===== config.mk =====
export PLATFORM = ihp-sg13g2
export DESIGN_NAME = crc_seq_ctrl
export DESIGN_NICKNAME = d
export VERILOG_FILES = /design/src/rtl/crc_seq_ctrl.sv
export SDC_FILE = /design/constraint.sdc
export NUM_CORES = 1
export LEC_CHECK = 0
export ABC_AREA = 0
export BUFFER_PORTS_ARGS = -buffer_cell sg13g2_buf_2
export CORE_UTILIZATION = 45
export CTS_CLUSTER_DIAMETER = 60
export DETAILED_ROUTE_END_ITERATION = 10
export GPL_ROUTABILITY_DRIVEN = 1
export PLACE_DENSITY = 0.7
export REMOVE_ABC_BUFFERS = 1
export SETUP_SLACK_MARGIN = 0.1
export SYNTH_ARGS = -nofsm -noshare
export SYNTH_HDL_FRONTEND = slang
export SYNTH_SLANG_ARGS = --single-unit

===== constraint.sdc =====
create_clock -name i_clk -period 1.3 [get_ports i_clk]
set_input_delay 0.13 -clock i_clk [delete_from_list [all_inputs] [get_ports i_clk]]
set_output_delay 0.13 -clock i_clk [all_outputs]
set_load 0.005 [all_outputs]

===== src/rtl/crc_seq_ctrl.sv =====
// -----------------------------------------------------------------------------
// crc_seq_ctrl
//
// Sequencing controller for a multi-chunk CRC. A message is started with
// i_start (polynomial, seed and chunk count are latched at that moment), then
// fed one WCODE-bit chunk per accepted i_valid/o_ready handshake. Each chunk is
// folded into the running remainder through a single combinational crc_eval
// datapath, so one chunk can be taken every cycle with no stall. When the last
// chunk has been absorbed the controller spends one cycle in DONE with o_done
// high and o_crc holding the final remainder.
//
// Ports
//   i_clk    : clock, rising edge
//   i_rst    : asynchronous active-high reset
//   i_start  : request to begin a message (only looked at in IDLE)
//   i_poly   : generator polynomial incl. the implicit top term (WPOLY bits)
//   i_init   : seed remainder (WPOLY-1 bits)
//   i_len    : number of chunks in the message (LENW bits)
//   i_abort  : cancel the message in progress (RUN or DONE)
//   i_data   : message chunk, MSB first
//   i_valid  : i_data is valid
//   o_ready  : a chunk is accepted this cycle when i_valid is also high
//   o_busy   : high in RUN or DONE
//   o_done   : one-cycle pulse, o_crc is final
//   o_err    : one-cycle pulse, start refused because i_poly MSB was 0
//   o_crc    : running / final remainder (WPOLY-1 bits)
// -----------------------------------------------------------------------------
module crc_seq_ctrl #(
  parameter int WCODE = 4,
  parameter int WPOLY = 4,
  parameter int LENW  = 8
) (
  input  logic             i_clk,
  input  logic             i_rst,
  input  logic             i_start,
  input  logic [WPOLY-1:0] i_poly,
  input  logic [WPOLY-2:0] i_init,
  input  logic [LENW-1:0]  i_len,
  input  logic             i_abort,
  input  logic [WCODE-1:0] i_data,
  input  logic             i_valid,
  output logic             o_ready,
  output logic             o_busy,
  output logic             o_done,
  output logic             o_err,
  output logic [WPOLY-2:0] o_crc
);

  // Remainder width and the number of low data bits below the remainder
  // when the remainder is aligned to the MSB end of a chunk.
  localparam int R   = WPOLY - 1;
  localparam int PAD = WCODE - R;

  typedef enum logic [1:0] {
    S_IDLE = 2'd0,
    S_RUN  = 2'd1,
    S_DONE = 2'd2
  } state_t;

  state_t           state_reg;
  logic [WPOLY-1:0] poly_reg;
  logic [R-1:0]     crc_reg;
  logic [LENW-1:0]  cnt_reg;
  logic             ready_reg;
  logic             busy_reg;
  logic             done_reg;
  logic             err_reg;

  // ---------------------------------------------------------------------------
  // crc_eval: remainder of d * x^R modulo poly, computed bit-serially MSB
  // first starting from the given seed. The loop unrolls into a purely
  // combinational XOR network of WCODE stages.
  // ---------------------------------------------------------------------------
  function automatic logic [R-1:0] crc_eval(
    input logic [WCODE-1:0] d,
    input logic [WPOLY-1:0] poly,
    input logic [R-1:0]     seed
  );
    logic [R-1:0] rem;
    logic         fb;
    rem = seed;
    for (int i = WCODE - 1; i >= 0; i--) begin
      fb  = d[i] ^ rem[R-1];
      rem = rem << 1;
      if (fb) begin
        rem = rem ^ poly[R-1:0];
      end
    end
    return rem;
  endfunction

  // The running remainder is folded into the top R bits of the chunk so the
  // datapath can always be evaluated from a zero seed; this is equivalent to
  // continuing the long division across chunk boundaries.
  logic [WCODE-1:0] eval_data;
  logic [R-1:0]     crc_next;
  logic             accept;

  always_comb begin
    eval_data = i_data ^ (WCODE'(crc_reg) << PAD);
    crc_next  = crc_eval(eval_data, poly_reg, '0);
  end

  // ready_reg is only ever set while in RUN, so this is the full handshake.
  assign accept = i_valid && ready_reg;

  // ---------------------------------------------------------------------------
  // Control FSM with registered outputs.
  // ---------------------------------------------------------------------------
  always_ff @(posedge i_clk or posedge i_rst) begin
    if (i_rst) begin
      state_reg <= S_IDLE;
      poly_reg  <= '0;
      crc_reg   <= '0;
      cnt_reg   <= '0;
      ready_reg <= 1'b0;
      busy_reg  <= 1'b0;
      done_reg  <= 1'b0;
      err_reg   <= 1'b0;
    end else begin
      // Pulses default low; each state raises them only when needed.
      done_reg <= 1'b0;
      err_reg  <= 1'b0;

      case (state_reg)
        S_IDLE: begin
          ready_reg <= 1'b0;
          busy_reg  <= 1'b0;
          if (i_start) begin
            if (i_poly[WPOLY-1]) begin
              poly_reg <= i_poly;
              crc_reg  <= i_init;
              cnt_reg  <= i_len;
              busy_reg <= 1'b1;
              if (i_len == '0) begin
                // Empty message: the seed is the result.
                state_reg <= S_DONE;
                done_reg  <= 1'b1;
              end else begin
                state_reg <= S_RUN;
                ready_reg <= 1'b1;
              end
            end else begin
              // Polynomial without its top term is not a valid generator;
              // refuse the start and leave every register untouched.
              err_reg <= 1'b1;
            end
          end
        end

        S_RUN: begin
          if (i_abort) begin
            // Abort wins over a chunk presented in the same cycle; the
            // partial remainder stays visible on o_crc.
            state_reg <= S_IDLE;
            ready_reg <= 1'b0;
            busy_reg  <= 1'b0;
          end else if (accept) begin
            crc_reg <= crc_next;
            if (cnt_reg != '0) begin
              cnt_reg <= cnt_reg - LENW'(1);
            end
            if (cnt_reg == LENW'(1)) begin
              state_reg <= S_DONE;
              ready_reg <= 1'b0;
              done_reg  <= 1'b1;
            end
          end
        end

        S_DONE: begin
          // Single-cycle state; abort would lead to the same place.
          state_reg <= S_IDLE;
          ready_reg <= 1'b0;
          busy_reg  <= 1'b0;
        end

        default: begin
          state_reg <= S_IDLE;
          ready_reg <= 1'b0;
          busy_reg  <= 1'b0;
        end
      endcase
    end
  end

  assign o_ready = ready_reg;
  assign o_busy  = busy_reg;
  assign o_done  = done_reg;
  assign o_err   = err_reg;
  assign o_crc   = crc_reg;

endmodule


==> impl_metrics.csv, run 1 <==
group,metric,value,unit
outcome,status,"completed",
die,start_util,47.3,%
sta,rsz0062_at_grt,"yes",
worst_setup_path,cp-end-kind,"register",
place,place_ws,0.0246,ns
place,io_buffers,30,
synthesis,synth_area_leaders,"dfrbpq_1 (39%), xnor2_1 (5.7%), o21ai_1 (5.3%)",
synthesis,avgSynthCellArea,14.5,sq um
sta,fin_skew,0.00495,ns
drt,routed_wl,5530,microns
synthesis,yosys.area_share.simple,28.5,%
drt,first_iter_violations,107,
synthesis,synth_area,2540,sq um
synthesis,ys_seq_elements,20,
cts,root_buffer,"buf_4",
worst_setup_path,crit_chain,"xor2_1, buf_2, buf_1, xnor2_1, and3_1, o21ai_1, a221oi_1, nor3_1",
sta,worstMarginPinSlew,0.265,ns
cts,cts_sinks,20,
worst_setup_path,cpMaxStageDelayCell,"dfrbpq_2",
die,pin_count,31,
sta,slew_viol_final,0,
synthesis,synth_comb_area_leader,"simple AND/OR/NAND/NOR gates",
worst_setup_path,crit_type,"reg -> reg",
drt,drc,0,
cts,cts_hold_buf,0,
drt,num_vias,1471,
drt,antenna_left,0,
sta,finalHoldViolCount,0,
place,dpl.hpwl,4080,microns
synthesis,synth_largest_area_cell,"dfrbpq_1",
synthesis,synth-xor-area-share,7.99,%
sta,finalCriticalPeriod,1.21,ns
synthesis,synthTopCellsByCount,"dfrbpq_1 (20), nand2_1 (18), nor2_1 (16)",
job,maxCapViolCount,0,
finish,seqCellArea,983,sq um
global_route,grt_start_max_net_pins,9,
cts,clk_pin_slew_worst_paths,0.04,ns
global_route,antenna_found_initial,0,
sta,setup_tns,0,ns
synthesis,yosysMostFrequentCell,"dfrbpq_1",
worst_setup_path,critPathArrivalTime,1.29,ns
cts,cts_buffers,5,
pwr,power.density,665,nW/um^2
synthesis,synth-compound-area-share,16.4,%
finish,multi_input_area,1450,sq um
worst_setup_path,slowest_delay,0.21,ns
sta,timing.final.crit_share,92.9,%
cts,cts_max_level,2,
worst_hold_path,worstHoldPathType,"in -> reg",
global_route,grt_pass1_vias,1402,
worst_setup_path,required,1.38,ns
finish,syn2layout_area_growth,22.6,%
die,fp.dieArea,12100,sq um
finish,largest_reg_flops,8,
sta,holdWs,0.0684,ns
place,gp_congestion,0.503,
drt,dr.pass1.iters,4,
cts,clock_latency,0.19,ns
sta,fmax,0.828,GHz
finish,layout-drive-gt1-share,21.7,%
finish,layout.cells.non_filler,240,
synthesis,synth_cells,175,
finish,nets,266,
synthesis,ys_seq_area_share,38.5,%
finish,n_antenna_cell,0,
die,core_area,5380,sq um
die,well_tap_count,0,
sta,setup_viol,0,
global_route,grt_pass1_wl,8600,microns
pwr,p_leak,0.156,uW
synthesis,synth_top_area_share,38.5,%
die,fp.dieH,110,microns
pwr,ir_worst_vdd,4.91,mV
finish,nFillCells,312,
global_route,track_usage,6.41,%
cts,cts_tree,"built",
synthesis,yosys_warnings,1,
synthesis,synth.mux.area_fraction,2.85,%
die,die_w,110,microns
drt,avgViaCountPerCell,6.13,
synthesis,synth_cell_types,30,
finish,fin_util,58.0,%
sta,relSlewSlack,89.4,%
die,core.rowCount,19,
global_route,grt.overflow.total,0,
sta,drv_fanout,0,
worst_setup_path,start_kind,"register",
cts,cts_max_path_buffers,2,
synthesis,ys.flop_type,"dfrbpq_1",
worst_setup_path,path_max_fanout,6,
drt,wl_per_cell,23.0,microns
place,post-place-cells,212,
sta,setup_slack,0.0925,ns
[timing repair]
item	CTS	global route
resized for setup	5	5
setup endpoints to repair	4	6
pin swaps	7	15
setup buffers	6	17
[kinds of logic (layout without fill, tap and decap cells)]
group	count (synthesis)	count (layout)
xor gates and xnor gates	14	14
DFF	20	20
AOI/OAI and AO/OA	39	39
and+or+nand+nor	81	81
buffers and inverters	17	82
muxes	4	4
[metrics by stage]
| step | instance area (sq um) | power (uW) |
|---|---|---|
| after floorplan | 2440 | 1480 |
| after global placement | 2840 | 1660 |
| after detailed placement | 2840 | 1670 |
| after CTS | 2970 | 1990 |
| after global routing | 3120 | 2200 |
| final | 3120 | 2080 |
[worst paths after layout]
kind | slack, ns | depth (start not counted) | to | start
setup / recovery | 0.09 | 8 | o_crc[1] | o_crc[2]
min in group asynchronous | 0.27 | 2 | o_err | i_rst
hold / removal | 0.07 | 2 | o_err | i_poly[3]
hold reg to reg | 0.29 | 2 | cnt_reg[3] | cnt_reg[3]
max in group asynchronous | 0.73 | 3 | o_busy | i_rst
setup reg to reg | 0.09 | 8 | o_crc[1] | o_crc[2]
[layout by cell type, fill, tap and decap left out, drive strengths merged]
master / synthesis / routed
nor2: 16 / 16
nor3: 11 / 11
a21o: 7 / 7
a22oi: 6 / 6
or2: 2 / 2
and2: 6 / 6
a221oi: 4 / 4
xor2: 4 / 4
nand2: 18 / 18
nand3: 8 / 8
nor2b: 4 / 4
and3: 3 / 3
dfrbpq: 20 / 20
inv: 8 / 8
nand4: 2 / 2
xnor2: 10 / 10
nand3b: 1 / 1
or3: 2 / 2
mux2: 4 / 4
buf: 9 / 74
nand2b: 2 / 2
and4: 1 / 1
nor4: 5 / 5
a21oi: 7 / 7
o21ai: 15 / 15
[final cells by class]
cell class | count | area share (%)
multi-input cells | 138 | 46.5
flip-flops and latches | 20 | 31.5
repair buffers | 69 | 18.2
clock buffers | 5 | 2.33
inverters | 8 | 1.51
[routing by layer]
| metal | routed length, microns | GRT usage [%] |
|---|---|---|
| Metal2 | 2970 | 17.6 |
| Metal3 | 2160 | 9.07 |
| Metal4 | 399 | 0.119 |
| Metal5 | 0 | 0 |
[worst max-delay path: cells and delay by family, from the launching register on]
family / cells / cell delay (ns)
flops: 1 / 0.21
compound gates: 2 / 0.25
simple gates: 2 / 0.21
xor+xnor: 2 / 0.22
buf+inv: 2 / 0.20
[report_power, final]
part | switching (uW) | internal, uW
Sequential | 77.6 | 994
Clock | 136 | 141
Combinational | 375 | 351
Note: power is estimated with default switching activity, not from simulation.
==> run 2, diff against run 1 <==
--- a/config.mk
+++ b/config.mk
@@ -7,11 +7,11 @@
 export LEC_CHECK = 0
 export ABC_AREA = 0
 export BUFFER_PORTS_ARGS = -buffer_cell sg13g2_buf_2
-export CORE_UTILIZATION = 45
+export CORE_UTILIZATION = 42
 export CTS_CLUSTER_DIAMETER = 60
 export DETAILED_ROUTE_END_ITERATION = 10
 export GPL_ROUTABILITY_DRIVEN = 1
-export PLACE_DENSITY = 0.7
+export PLACE_DENSITY = 0.66
 export REMOVE_ABC_BUFFERS = 1
 export SETUP_SLACK_MARGIN = 0.1
 export SYNTH_ARGS = -nofsm -noshare
==> run 2 against run 1 <==
Against the previous run:
- power increased by 0.90%
- sequential share of layout area increased by 0.19 points
- final cell count decreased by 2.1%
- worst setup slack got worse by 0.052 ns
- non-clock buffer count decreased by 5
- worst hold slack improved by 0.0025 ns
- register-to-register slack got worse by 0.05 ns
- design area decreased by 0.41%
- clock skew decreased by 0.0030 ns
- core utilization decreased by 4.8 points
- critical path type unchanged
==> impl_metrics.csv, run 2 (synthesis results as in run 1) <==
group,metric,value,unit
finish,syn2layout_area_growth,22.1,%
sta,setup_viol,0,
sta,setup_tns,0,ns
place,postPlaceCellArea,2820,sq um
cts,root_buffer,"buf_4",
worst_setup_path,slowest_delay,0.20,ns
finish,layout.cells.non_filler,235,
finish,largest_reg_flops,8,
drt,wl_per_cell,23.4,microns
worst_setup_path,crit_type,"reg -> reg",
die,pin_count,31,
global_route,grt_pass1_wl,8480,microns
drt,wirelength_metal2,2950,microns
worst_hold_path,hold_depth,2,
sta,timing.final.crit_share,96.8,%
sta,worstMarginPinSlew,0.299,ns
drt,dr.pass1.iters,4,
drt,wl_metal3,2230,microns
global_route,grt_pass1_vias,1406,
sta,finalHoldViolCount,0,
worst_setup_path,cpMaxStageDelayCell,"dfrbpq_2",
finish,mostFrequentLayoutCell,"buf_2",
place,post-place-cells,210,
pwr,power.density,674,nW/um^2
worst_setup_path,critical-path-top-cell-by-count,"xnor2_1",
cts,cts_buffers,5,
sta,slew_viol_final,0,
worst_setup_path,required,1.35,ns
cts,cts_hold_buf,0,
sta,fmax,0.794,GHz
die,core_area,5840,sq um
drt,wl_metal4,308,microns
worst_hold_path,worstHoldPathType,"in -> reg",
worst_setup_path,ff2ff_path_depth,8,
finish,n_antenna_cell,0,
global_route,grt_start_max_net_pins,9,
drt,num_vias,1481,
die,core.rowCount,20,
worst_setup_path,r2r_slack,0.04,ns
job,maxCapViolCount,0,
worst_setup_path,path_max_fanout,3,
sta,finalCriticalPeriod,1.26,ns
die,fp.dieH,113,microns
cts,cts_max_path_buffers,2,
worst_setup_path,crit_chain,"buf_1, xnor2_1, buf_2, xnor2_1, xnor2_1, mux2_1, mux2_1, nor4_2",
die,well_tap_count,0,
drt,first_iter_violations,120,
finish,stdcell_area,3110,sq um
finish,final_cell_mix,"buf_2 (37), buf_1 (24), nand2_1 (18)",
die,start_util,43.5,%
cts,clock_latency,0.19,ns
worst_setup_path,critPathArrivalTime,1.31,ns
worst_setup_path,cp-end-kind,"register",
pwr,ir_worst_vdd,8.66,mV
sta,fin_skew,0.00200,ns
place,io_buffers,30,
drt,antenna_left,0,
cts,cts_tree,"built",
global_route,antenna_found_initial,0,
drt,avgViaCountPerCell,6.30,
cts,clk_pin_slew_worst_paths,0.04,ns
finish,layout-drive-gt1-share,24.3,%
cts,cts_max_level,2,
pwr,p_leak,0.185,uW
global_route,grt.overflow.total,0,
sta,drv_fanout,0,
die,fp.dieArea,12700,sq um
worst_setup_path,start_kind,"register",
die,die_w,113,microns
place,gp_congestion,0.504,
finish,nets,261,
sta,relSlewSlack,88.1,%
sta,rsz0062_at_grt,"yes",
drt,routed_wl,5490,microns
outcome,status,"completed",
place,dpl.hpwl,4030,microns
cts,cts_sinks,20,
drt,drc,0,
global_route,track_usage,6.05,%
run 2: cell types whose count changed in the layout (fill, tap and decap cells not counted), sizes merged:
cell	change
buf	-5
run 2: final cells by class:
| type | instances | area, sq um |
|---|---|---|
| Clock buffer | 5 | 72.6 |
| Multi-Input combinational cell | 138 | 1440 |
| Sequential cell | 20 | 985 |
| Fill cell | 351 | 2740 |
| Inverter | 8 | 47.2 |
| Timing Repair Buffer | 64 | 562 |
run 2: metrics by stage:
stage / utilization [%] / total power [uW] / setup WS [ns] / hold slack [ns]
floorplan: - / 1480 / -0.124 / 0.186
global placement: 48.3 / 1650 / 0.0852 / 0.260
detailed placement: 48.3 / 1670 / 0.0155 / 0.266
CTS: 51.0 / 2000 / 0.101 / 0.0655
global route: 53.2 / 2210 / -0.0620 / 0.0693
finish: 53.2 / 2090 / 0.0410 / 0.0709
run 2: per-layer routing:
metal   part of all wire (%)  GRT usage (%)
Metal2                    54           15.9
Metal5                     0              0
Metal4                   5.6          0.191
Metal3                    41           9.01
run 2: worst paths after layout:
kind / end / start
worst max-delay path: o_crc[2] / o_crc[2]
worst min-delay path: o_err / i_poly[3]
worst max register to register: o_crc[2] / o_crc[2]
worst min register to register: cnt_reg[3] / cnt_reg[3]
max in group asynchronous: o_crc[1] / i_rst
min in group asynchronous: o_crc[0] / i_rst
run 2: critical path, delay by kind of cell, from the launching register on:
kind / cells / cell delay, ns
simple gates: 1 / 0.09
flops: 1 / 0.20
buf+inv: 2 / 0.19
mux: 2 / 0.34
xor+xnor: 3 / 0.32
run 2: report_power, final:
| group | switching [uW] | internal, uW |
|---|---|---|
| clock | 135 | 141 |
| combinational | 380 | 366 |
| sequential | 75.2 | 995 |
run 2: repair_timing:
item / 4_1_cts / 5_1_grt
setup buffers: 8 / 12
hold endpoints to repair: 0 / 0
setup endpoints to repair: 2 / 10
resized for setup: 2 / 12
pin swaps: 4 / 19
==> run 3, diff against run 2 <==
--- a/config.mk
+++ b/config.mk
@@ -6,11 +6,12 @@
 export NUM_CORES = 1
 export LEC_CHECK = 0
 export ABC_AREA = 0
-export BUFFER_PORTS_ARGS = -buffer_cell sg13g2_buf_2
+export BUFFER_PORTS_ARGS = -buffer_cell sg13g2_buf_1
 export CORE_UTILIZATION = 42
 export CTS_CLUSTER_DIAMETER = 60
 export DETAILED_ROUTE_END_ITERATION = 10
 export GPL_ROUTABILITY_DRIVEN = 1
+export GPL_TIMING_DRIVEN = 1
 export PLACE_DENSITY = 0.66
 export REMOVE_ABC_BUFFERS = 1
 export SETUP_SLACK_MARGIN = 0.1
==> run 3 against run 2 <==
Against the previous run:
- final cell count up 0.43%
- worst setup slack worse by 0.0022 ns
- via count down 1.6%
- clock skew up 0.0018 ns
- critical endpoint is now o_crc[1]
- clock power about the same
- first-iteration DRC count down 32%
- sequential share of layout area up 0.39 points
- sequential power about the same
- power down 0.94%
- routed wire length up 3.5%
- count of clock-buffer cells in the layout unchanged
- core utilization down 0.75 points
==> impl_metrics.csv, run 3 (synthesis results as in run 1) <==
group,metric,value,unit
sta,slew_viol_final,0,
drt,avgViaCountPerCell,6.18,
sta,fin_skew,0.00380,ns
drt,num_vias,1458,
sta,finalCriticalPeriod,1.26,ns
pwr,p_leak,0.180,uW
cts,clk_pin_slew_worst_paths,0.04,ns
worst_setup_path,cp-end-kind,"register",
worst_setup_path,r2r_slack,0.04,ns
die,fp.dieH,113,microns
worst_setup_path,worstReg2RegStart,"o_crc[1]",
die,pin_count,31,
pwr,p_seq_share,52.0,%
worst_setup_path,cpMaxStageDelayCell,"dfrbpq_1",
finish,layout-drive-gt1-share,11.4,%
cts,cts_max_level,2,
place,dpl.hpwl,4300,microns
worst_hold_path,worstHoldPathType,"in -> reg",
cts,cts_max_path_buffers,2,
pwr,p_total,2070,uW
pwr,power.density,677,nW/um^2
global_route,track_usage,6.30,%
sta,fmax,0.793,GHz
sta,rsz0062_at_grt,"yes",
sta,worstMarginPinSlew,0.285,ns
pwr,p_int,1470,uW
global_route,grt_pass1_vias,1461,
worst_setup_path,crit_chain,"xnor2_1, buf_1, buf_1, buf_1, nand2_1, a221oi_1, or3_1, a221oi_1, nor3_1",
global_route,grt_pass1_wl,8910,microns
pwr,p_switching,602,uW
pwr,clockPowerShare,13.3,%
job,maxCapViolCount,0,
worst_setup_path,critPathArrivalTime,1.32,ns
worst_setup_path,crit_type,"reg -> reg",
drt,wl_metal4,218,microns
drt,wl_metal3,2260,microns
cts,cts_hold_buf,0,
drt,first_iter_violations,82,
die,well_tap_count,0,
die,start_util,43.5,%
die,core_area,5840,sq um
pwr,p_comb_share,34.7,%
drt,wirelength_metal2,3200,microns
place,gp_congestion,0.511,
sta,setup_tns,0,ns
worst_setup_path,path_max_fanout,3,
sta,relSlewSlack,88.6,%
worst_setup_path,slowest_delay,0.19,ns
pwr,ir_worst_vdd,4.63,mV
sta,finalHoldViolCount,0,
finish,mostFrequentLayoutCell,"buf_1",
worst_setup_path,crit_end,"o_crc[1]",
finish,largest_reg_flops,8,
finish,syn2layout_area_growth,20.4,%
global_route,grt.overflow.total,0,
cts,root_buffer,"buf_4",
place,io_buffers,30,
worst_setup_path,start_kind,"register",
sta,drv_fanout,0,
cts,cts_tree,"built",
cts,cts_sinks,20,
pwr,p_sw_share,29.0,%
drt,antenna_left,0,
worst_setup_path,critical-path-top-cell-by-count,"buf_1",
worst_setup_path,timing.critical_path.from,"o_crc[1]",
drt,routed_wl,5680,microns
die,die_w,113,microns
drt,dr.pass1.iters,4,
sta,timing.final.crit_share,97.0,%
outcome,status,"completed",
finish,final_cell_mix,"buf_1 (57), nand2_1 (18), dfrbpq_1 (18)",
global_route,antenna_found_initial,0,
worst_setup_path,ff2ff_path_depth,9,
die,fp.dieArea,12700,sq um
sta,setup_viol,0,
finish,n_antenna_cell,0,
worst_setup_path,worstReg2RegEnd,"o_crc[1]",
drt,drc,0,
global_route,grt_start_max_net_pins,9,
die,core.rowCount,20,
drt,wl_per_cell,24.1,microns
worst_setup_path,required,1.36,ns
cts,cts_buffers,5,
cts,clock_latency,0.19,ns
finish,nets,262,
-- run 3: cell count changes in the layout (fill, tap and decap cells not counted), sizes merged --
cell	before	now
buf	69	70
-- run 3: layer usage --
metal	vias up	track usage, %	share of wire, %
Metal1	753	-	-
Metal2	666	17.3	56
Metal3	39	8.98	40
Metal4	0	0	3.8
Metal5	-	0	0
-- run 3: through the flow --
stage / std cells / utilization (%) / hold slack [ns] / cell area, sq um / worst slack, ns
2_1_floorplan: 166 / - / 0.186 / 2440 / -0.124
3_3_place_gp: 214 / 47.9 / 0.273 / 2800 / 0.0936
3_5_place_dp: 214 / 47.9 / 0.280 / 2800 / 0.0193
4_1_cts: 229 / 50.8 / 0.0797 / 2970 / 0.0791
5_1_grt: 236 / 52.4 / 0.0733 / 3060 / -0.0457
6_report: 236 / 52.4 / 0.0896 / 3060 / 0.0388
-- run 3: area by class of cell --
cell class / count / area (sq um)
flip-flops and latches: 20 / 983
clock buffers: 5 / 72.6
inverters: 8 / 47.2
fillers: 371 / 2780
repair buffers: 65 / 492
multi-input cells: 138 / 1470
-- run 3: timing repair --
item                                    4_1_cts  5_1_grt
pin swaps                                     7       13
endpoints found under the setup margin        4        7
setup buffers                                10        7
gates resized for setup                       7        7
cloned                                        0        0
-- run 3: critical path, delay by kind of cell, from the launching register on --
family	cells	cell delay (ns)
XOR/XNOR	1	0.15
AND/OR/NAND/NOR	3	0.28
flip-flops	1	0.19
buffers and inverters	3	0.26
AO/OA/AOI/OAI	2	0.25
-- run 3: worst min-delay path by stage --
stage,cells past startpoint,slack [ns],start,to
finish,2,0.09,i_poly[3],o_err
CTS,2,0.08,i_poly[3],o_err
global placement,2,0.27,i_poly[3],o_err
floorplan,1,0.19,i_poly[3],o_err
detailed placement,2,0.28,i_poly[3],o_err
global route,2,0.07,i_poly[3],o_err
-- run 3: power by group through the flow --
stage	logic, uW	registers [uW]	clock network (uW)
6_report	721	1080	275
5_1_grt	788	1090	310
4_1_cts	665	1070	286
3_5_place_dp	601	1070	0
3_3_place_gp	577	1070	0
2_1_floorplan	415	1070	0
